`src/rtl/usb_pulpino_fifo_channel_pkg.sv`:
```
// Shared types and helpers for the buffered USB<->Pulpino GPIO channel.
package usb_pulpino_chan_pkg;

   typedef enum logic {
      TX_IDLE = 1'b0,
      TX_WAIT = 1'b1
   } tx_state_t;

   // Occupancy counts need one extra bit so that a full FIFO is distinguishable from empty.
   function automatic int cnt_width(input int depth);
      return $clog2(depth) + 1;
   endfunction

endpackage

```
`src/rtl/usb_pulpino_sync_fifo.sv`:
```
// Synchronous first-word-fall-through FIFO; the pointer MSB separates full from empty.
module usb_pulpino_sync_fifo
   import usb_pulpino_chan_pkg::*;
#(
   parameter int pDATA_WIDTH = 8,
   parameter int pDEPTH      = 16
) (
   input  logic                          i_clk,
   input  logic                          i_rst,
   input  logic                          i_push,
   input  logic [pDATA_WIDTH-1:0]        i_data,
   input  logic                          i_pop,
   output logic [pDATA_WIDTH-1:0]        o_data,
   output logic                          o_full,
   output logic                          o_empty,
   output logic [cnt_width(pDEPTH)-1:0]  o_count
);

   localparam int CW = cnt_width(pDEPTH);
   localparam int AW = CW - 1;

   logic [pDATA_WIDTH-1:0] r_mem [pDEPTH];
   logic [CW-1:0]          r_wptr;
   logic [CW-1:0]          r_rptr;
   logic                   w_push_ok;
   logic                   w_pop_ok;

   assign o_empty   = (r_wptr == r_rptr);
   assign o_full    = (r_wptr[AW] != r_rptr[AW]) && (r_wptr[AW-1:0] == r_rptr[AW-1:0]);
   assign o_count   = r_wptr - r_rptr;
   assign o_data    = r_mem[r_rptr[AW-1:0]];
   assign w_push_ok = i_push && !o_full;
   assign w_pop_ok  = i_pop && !o_empty;

   always_ff @(posedge i_clk) begin
      if (i_rst) begin
         r_wptr <= '0;
         r_rptr <= '0;
      end else begin
         if (w_push_ok) r_wptr <= r_wptr + 1'b1;
         if (w_pop_ok)  r_rptr <= r_rptr + 1'b1;
      end
   end

   always_ff @(posedge i_clk) begin
      if (w_push_ok) r_mem[r_wptr[AW-1:0]] <= i_data;
   end

endmodule

```
`src/rtl/usb_pulpino_fifo_channel.sv`:
```
// Buffered bidirectional word channel between the host register front-end and Pulpino GPIO.
// Optional handshake statistics outputs are enabled with USB_PULPINO_CHAN_STATS_EN.
module usb_pulpino_fifo_channel
   import usb_pulpino_chan_pkg::*;
#(
   parameter int pDATA_WIDTH = 8,
   parameter int pDEPTH      = 16,
   parameter int pCNT_WIDTH  = cnt_width(pDEPTH)
) (
   input  logic                   clk,
   input  logic                   reset_i,
   input  logic                   enable_i,
   input  logic                   host_wr_en,
   input  logic [pDATA_WIDTH-1:0] host_wr_data,
   input  logic                   host_rd_en,
   output logic [pDATA_WIDTH-1:0] host_rd_data,
   output logic                   host_rd_valid,
   input  logic                   host_clr_err,
   output logic [pCNT_WIDTH-1:0]  tx_count,
   output logic [pCNT_WIDTH-1:0]  rx_count,
   output logic                   tx_overflow,
   output logic                   rx_underflow,
   output logic [pDATA_WIDTH-1:0] gpio_data_in,
   output logic                   data_in_io_turn,
   input  logic                   data_in_pulpino_turn,
   input  logic [pDATA_WIDTH-1:0] gpio_data_out,
   input  logic                   data_out_pulpino_turn,
   output logic                   data_out_io_turn
`ifdef USB_PULPINO_CHAN_STATS_EN
   ,
   output logic [31:0]            tx_words_o,
   output logic [31:0]            rx_words_o
`endif
);

   tx_state_t              r_tx_state;
   tx_state_t              w_tx_next;
   logic                   w_tx_launch;
   logic                   w_tx_done;
   logic [pDATA_WIDTH-1:0] w_tx_head;
   logic                   w_tx_full;
   logic                   w_tx_empty;
   logic                   w_rx_full;
   logic                   w_rx_empty;
   logic                   w_rx_ack;
   logic                   w_tx_ovf_evt;
   logic                   w_rx_unf_evt;
   logic [pDATA_WIDTH-1:0] r_gpio_data_in;
   logic                   r_in_io_turn;
   logic                   r_out_io_turn;
   logic                   r_tx_overflow;
   logic                   r_rx_underflow;

   usb_pulpino_sync_fifo #(
      .pDATA_WIDTH (pDATA_WIDTH),
      .pDEPTH      (pDEPTH)
   ) u_tx_fifo (
      .i_clk   (clk),
      .i_rst   (reset_i),
      .i_push  (host_wr_en),
      .i_data  (host_wr_data),
      .i_pop   (w_tx_launch),
      .o_data  (w_tx_head),
      .o_full  (w_tx_full),
      .o_empty (w_tx_empty),
      .o_count (tx_count)
   );

   usb_pulpino_sync_fifo #(
      .pDATA_WIDTH (pDATA_WIDTH),
      .pDEPTH      (pDEPTH)
   ) u_rx_fifo (
      .i_clk   (clk),
      .i_rst   (reset_i),
      .i_push  (w_rx_ack),
      .i_data  (gpio_data_out),
      .i_pop   (host_rd_en),
      .o_data  (host_rd_data),
      .o_full  (w_rx_full),
      .o_empty (w_rx_empty),
      .o_count (rx_count)
   );

   always_ff @(posedge clk) begin
      if (reset_i) r_tx_state <= TX_IDLE;
      else         r_tx_state <= w_tx_next;
   end

   always_comb begin
      w_tx_next   = r_tx_state;
      w_tx_launch = 1'b0;
      w_tx_done   = 1'b0;
      case (r_tx_state)
         TX_IDLE: begin
            if (enable_i && !w_tx_empty) begin
               w_tx_launch = 1'b1;
               w_tx_next   = TX_WAIT;
            end
         end
         TX_WAIT: begin
            if (data_in_pulpino_turn == r_in_io_turn) begin
               w_tx_done = 1'b1;
               w_tx_next = TX_IDLE;
            end
         end
         default: w_tx_next = TX_IDLE;
      endcase
   end

   always_ff @(posedge clk) begin
      if (reset_i) begin
         r_gpio_data_in <= '0;
         r_in_io_turn   <= 1'b0;
      end else if (w_tx_launch) begin
         r_gpio_data_in <= w_tx_head;
         r_in_io_turn   <= !r_in_io_turn;
      end
   end

   // A full RX FIFO withholds the echo, so Pulpino keeps its word until space frees up.
   assign w_rx_ack = (data_out_pulpino_turn != r_out_io_turn) && enable_i && !w_rx_full;

   always_ff @(posedge clk) begin
      if (reset_i)       r_out_io_turn <= 1'b0;
      else if (w_rx_ack) r_out_io_turn <= data_out_pulpino_turn;
   end

   assign w_tx_ovf_evt = host_wr_en && w_tx_full;
   assign w_rx_unf_evt = host_rd_en && w_rx_empty;

   always_ff @(posedge clk) begin
      if (reset_i) begin
         r_tx_overflow  <= 1'b0;
         r_rx_underflow <= 1'b0;
      end else begin
         if (w_tx_ovf_evt)      r_tx_overflow  <= 1'b1;
         else if (host_clr_err) r_tx_overflow  <= 1'b0;
         if (w_rx_unf_evt)      r_rx_underflow <= 1'b1;
         else if (host_clr_err) r_rx_underflow <= 1'b0;
      end
   end

`ifdef USB_PULPINO_CHAN_STATS_EN
   logic [31:0] r_tx_words;
   logic [31:0] r_rx_words;

   always_ff @(posedge clk) begin
      if (reset_i || host_clr_err) begin
         r_tx_words <= '0;
         r_rx_words <= '0;
      end else begin
         if (w_tx_done && r_tx_words != '1) r_tx_words <= r_tx_words + 32'd1;
         if (w_rx_ack && r_rx_words != '1)  r_rx_words <= r_rx_words + 32'd1;
      end
   end

   assign tx_words_o = r_tx_words;
   assign rx_words_o = r_rx_words;
`endif

   assign gpio_data_in     = r_gpio_data_in;
   assign data_in_io_turn  = r_in_io_turn;
   assign data_out_io_turn = r_out_io_turn;
   assign host_rd_valid    = !w_rx_empty;
   assign tx_overflow      = r_tx_overflow;
   assign rx_underflow     = r_rx_underflow;

endmodule

```
`config.mk`:
```
export PLATFORM = ihp-sg13g2
export DESIGN_NAME = usb_pulpino_fifo_channel
export DESIGN_NICKNAME = d
export VERILOG_FILES = /design/src/rtl/usb_pulpino_fifo_channel_pkg.sv /design/src/rtl/usb_pulpino_sync_fifo.sv /design/src/rtl/usb_pulpino_fifo_channel.sv
export SDC_FILE = /design/constraint.sdc
export NUM_CORES = 1
export LEC_CHECK = 0
export BUFFER_PORTS_ARGS = -buffer_cell sg13g2_buf_4
export CORE_ASPECT_RATIO = 0.75
export CORE_MARGIN = 20
export CORE_UTILIZATION = 49
export DETAILED_ROUTE_END_ITERATION = 6
export PLACE_DENSITY = 0.78
export RECOVER_POWER = 25
export SYNTH_ARGS = -nofsm -noshare
export SYNTH_HDL_FRONTEND = slang
export SYNTH_SLANG_ARGS = --single-unit
```
`constraint.sdc`:
```
create_clock -name clk -period 1.8 [get_ports clk]
set_input_delay 0.18 -clock clk [delete_from_list [all_inputs] [get_ports clk]]
set_output_delay 0.18 -clock clk [all_outputs]
set_load 0.01 [all_outputs]
```
==> impl_summary.log <==
INFO  metric status = finished, final reports clean
INFO  metric root_buffer = sg13g2_buf_8
INFO  metric worst_setup_path_start_kind = flip-flop
INFO  metric netlist.area_leader.share = 57.2%
INFO  metric numPortBuffers = between 50 and 60
INFO  metric final-instance-count-excl-fill = approximately 1300
INFO  metric post_dp_cell_area = 0.0278 mm2
INFO  metric timing.critical_path.slowest_cell_delay = around 380 ps
INFO  metric initial_antenna_violation_count = 0
INFO  metric utilization = 59.3%
INFO  metric synth_area_leaders = sg13g2_dfrbpq_1, sg13g2_mux2_1, sg13g2_mux4_1
INFO  metric clock_tree.buffer_depth = 3
INFO  metric die_w = ~300 um
INFO  metric max_fanout_violation_count = 0
INFO  metric grt.busiest_layer = Metal2
INFO  metric design_power_total = approximately 17 mW
INFO  metric ys_seq_elements = a little under 300
INFO  metric setup-tns-final = 0 ps
INFO  metric crit_fanout = 8
INFO  metric total_die_area = 0.0711 mm2
INFO  metric placeableCoreArea = slightly above 0.05 mm2
INFO  metric floorplan.rows = 51
INFO  metric cp.required = roughly 2000 ps
INFO  metric remaining_drc_errors = 0
INFO  metric floorplan.initialDensity = 49.9%
INFO  metric clkLatencyLatePin = 310 ps
INFO  metric peakVddDrop = 6.17 mV
INFO  metric nets = around 1400
INFO  metric distinct_cell_type_count_after_synthesis = 29
INFO  metric achievable-frequency = 586 MHz
INFO  metric area_delta_synth_final = 19.0%
INFO  metric final_number_of_setup_violating_endpoints = 0
INFO  metric dieHeight = between 200 and 250 um
INFO  metric first_global_vias = 8843
INFO  metric pin_count_of_the_biggest_net_entering_global_routing = 9
INFO  metric critPathBufInv = 1
INFO  metric cap_violations = 0
INFO  metric synthesis.instances = 945
INFO  metric postSynthAreaPerCell = 26.6 um2
INFO  metric well_tap_count = 0
INFO  metric timing.slew.headroom = 74.3%
INFO  metric library_cell_contributing_the_largest_single_delay_on_the_critical_path = sg13g2_nand2_1
INFO  metric vias_after_detailed_routing = 7893
INFO  metric drt-pass1-iter-count = 4
INFO  metric setup.worst_path.end_class = flip-flop
INFO  metric yosysSeqAreaShare = 57.2%
INFO  metric fillers = 2366
INFO  metric final_min_period_over_clock_period = 94.9%
INFO  metric max_slew.worst_pin.slew = between 600 and 700 ps
INFO  metric critical_path.cell_chain = xnor2_1 > and4_1 > a21o_1 > nor3_2 > buf_1 > nand2_1 > mux2_1
INFO  metric syn_area = between 0.02 and 0.03 mm2
INFO  metric yosysTopAreaCell = sg13g2_dfrbpq_1
INFO  metric rsz0062_at_grt = yes
INFO  metric grt_metal2_usage = 17.0%
INFO  metric fin_area = 0.0299 mm2
INFO  metric hold_viol_final = 0
INFO  metric drt_iter0_drc = 289
INFO  metric io_pins = 55
INFO  metric clock_transition_at_the_registers_of_the_reported_paths = 30 ps
INFO  metric min_path_type = in -> reg
INFO  metric gpl.final_weighted_congestion = 0.459
INFO  metric tritoncts_clock_tree = done
INFO  metric grt_overflow = 0
INFO  metric timing.critical_path.arrival = 1890 ps
INFO  metric groute.usage.overall = 7.67%
INFO  metric power_per_cell_area = 571 mW/mm2
INFO  metric crit_type = reg -> reg
INFO  metric clock-skew-final = 5.62 ps
INFO  metric timing.final.crit_period = 1710 ps
INFO  metric cts_made_buffers = between 40 and 50
INFO  metric final-max-slew-violation-count = 0
INFO  metric grt.metal4_usage = less than 1%
INFO  metric ratio_of_cells_with_drive_above_1_in_the_final_layout = 9.08%
INFO  metric power.static_leakage = 1490 nW
INFO  metric viasPerCell = between 5 and 6
INFO  metric route.detailed.wl_per_inst = around 31 um
INFO  metric finalWirelength = 41.3 mm
INFO  metric grt_pass1_wl = 63.5 mm
INFO  metric htreeDepth = 3
INFO  metric cp_top_family = simple AND/OR/NAND/NOR gates
INFO  metric number_of_clock_sinks_seen_by_cts = 293
INFO  metric synth-warning-count = 1
INFO  metric numPlacedInstances = ~1300
INFO  metric grt_use_metal3 = between 10% and 20%
INFO  metric post-dp-hpwl = 30.1 mm
INFO  metric count_of_antenna_violating_nets_left_after_detailed_routing = 0
INFO  metric antenna_cells = 0
==> path summary, 6_finish.rpt <==
check | start | end | slack, ps | depth (start not counted)
worst max-delay path | u_rx_fifo.r_rptr[1] | u_rx_fifo.r_mem[5][7] | 90 | 7
worst min-delay path | data_out_pulpino_turn | data_out_io_turn | 50 | 3
worst min register to register | r_tx_state | r_tx_state | 300 | 2
worst max register to register | u_rx_fifo.r_rptr[1] | u_rx_fifo.r_mem[5][7] | 90 | 7
==> logic make-up after synthesis <==
group	share of synthesized area, %
DFF	57.2
xor gates and xnor gates	2.20
other	0.0289
AOI/OAI and AO/OA	1.00
muxes	30.7
buffers and inverters	4.43
and+or+nand+nor	4.48
==> flip-flops by register name (all words and copies together) (netlist names), named ones only <==
| name | count |
|---|---|
| u_tx_fifo.r_rptr | 5 |
| data_out_io_turn | 1 |
| r_tx_state | 1 |
| tx_overflow | 1 |
| gpio_data_in | 8 |
| rx_underflow | 1 |
| u_tx_fifo.r_wptr | 5 |
| u_rx_fifo.r_rptr | 5 |
| data_in_io_turn | 1 |
| u_rx_fifo.r_wptr | 5 |
| u_tx_fifo.r_mem | 128 |
| u_rx_fifo.r_mem | 128 |
==> layer usage <==
| layer | share of wire (%) | wire, um |
|---|---|---|
| Metal5 | 0 | 0 |
| Metal4 | 0.75 | 309 |
| Metal3 | 50 | 20600 |
| Metal2 | 49 | 20400 |
==> cells in the mapped netlist <==
master           count
sg13g2_inv_1        12
sg13g2_nor2b_1       8
sg13g2_nand2_1      30
sg13g2_nand3_1      13
sg13g2_buf_2        20
sg13g2_nor3_1       13
sg13g2_nor3_2        2
sg13g2_buf_4        23
sg13g2_a22oi_1       3
sg13g2_nor4_1        2
sg13g2_and2_1        6
sg13g2_a21o_1        4
sg13g2_tiehi         1
sg13g2_o21ai_1       4
sg13g2_a21oi_1      13
sg13g2_nand2b_1      4
sg13g2_dfrbpq_1    293
sg13g2_buf_8         5
sg13g2_nand4_1       3
sg13g2_and3_1        2
sg13g2_mux4_1       80
sg13g2_mux2_1      256
sg13g2_xnor2_1      27
sg13g2_and4_1        2
sg13g2_xor2_1       11
sg13g2_nor2_1       49
sg13g2_buf_1        57
sg13g2_a21oi_2       1
sg13g2_nor2_2        1
==> repair_timing <==
action	4_1_cts	5_1_grt
hold endpoints to repair	0	1
pin swaps	0	4
setup buffers	0	5
cloned	0	0
resized for setup	1	2
endpoints found under the setup margin	1	42
hold buffers	0	1
==> metrics by stage <==
step	worst slack (ps)	hold WS, ps
floorplan	448	276
global placement	89.1	283
detailed placement	37.0	287
CTS	29.1	15.0
global route	-63.3	16.8
finish	92.4	53.6
==> power by group <==
part | switching (mW) | internal, mW
registers | 0.205 | 9.59
clock network | 1.89 | 3.62
logic | 0.713 | 1.04
total | 2.80 | 14.3
==> tightest hold or removal path: stages <==
cell	delay (ps)
sg13g2_buf_4	60
sg13g2_nand2_1	30
sg13g2_a21oi_1	50
==> cell type report <==
| class | count | area [um2] | area share, % |
|---|---|---|---|
| flip-flops and latches | 293 | 14400 | 48.1 |
| multi-input cells | 534 | 9630 | 32.2 |
| tie cells | 293 | 2130 | 7.12 |
| clock buffers | 50 | 2050 | 6.87 |
| repair buffers | 162 | 1640 | 5.48 |
| inverters | 12 | 65.3 | 0.219 |
==> cells in the final DEF, fill, tap and decap left out <==
cell / count
sg13g2_nor3_1: 13
sg13g2_nand2_1: 30
sg13g2_buf_2: 18
sg13g2_nand2b_1: 4
sg13g2_a21oi_2: 1
sg13g2_dfrbpq_1: 293
sg13g2_a21oi_1: 13
sg13g2_dlygate4sd2_1: 6
sg13g2_dlygate4sd3_1: 1
sg13g2_nand4_1: 3
sg13g2_and4_1: 2
sg13g2_buf_1: 89
sg13g2_tiehi: 293
sg13g2_nor2_2: 1
sg13g2_nor2_1: 49
sg13g2_buf_4: 45
sg13g2_buf_16: 40
sg13g2_mux2_1: 256
sg13g2_a22oi_1: 3
sg13g2_and3_1: 2
sg13g2_a21o_1: 4
sg13g2_and2_1: 6
sg13g2_inv_1: 12
sg13g2_xnor2_1: 27
sg13g2_mux4_1: 80
sg13g2_nor2b_2: 2
sg13g2_o21ai_1: 4
sg13g2_nor2b_1: 6
sg13g2_nor3_2: 2
sg13g2_nor4_1: 2
sg13g2_xor2_1: 11
sg13g2_nand3_1: 13
sg13g2_buf_8: 13
(Power assumes the default switching activity.)
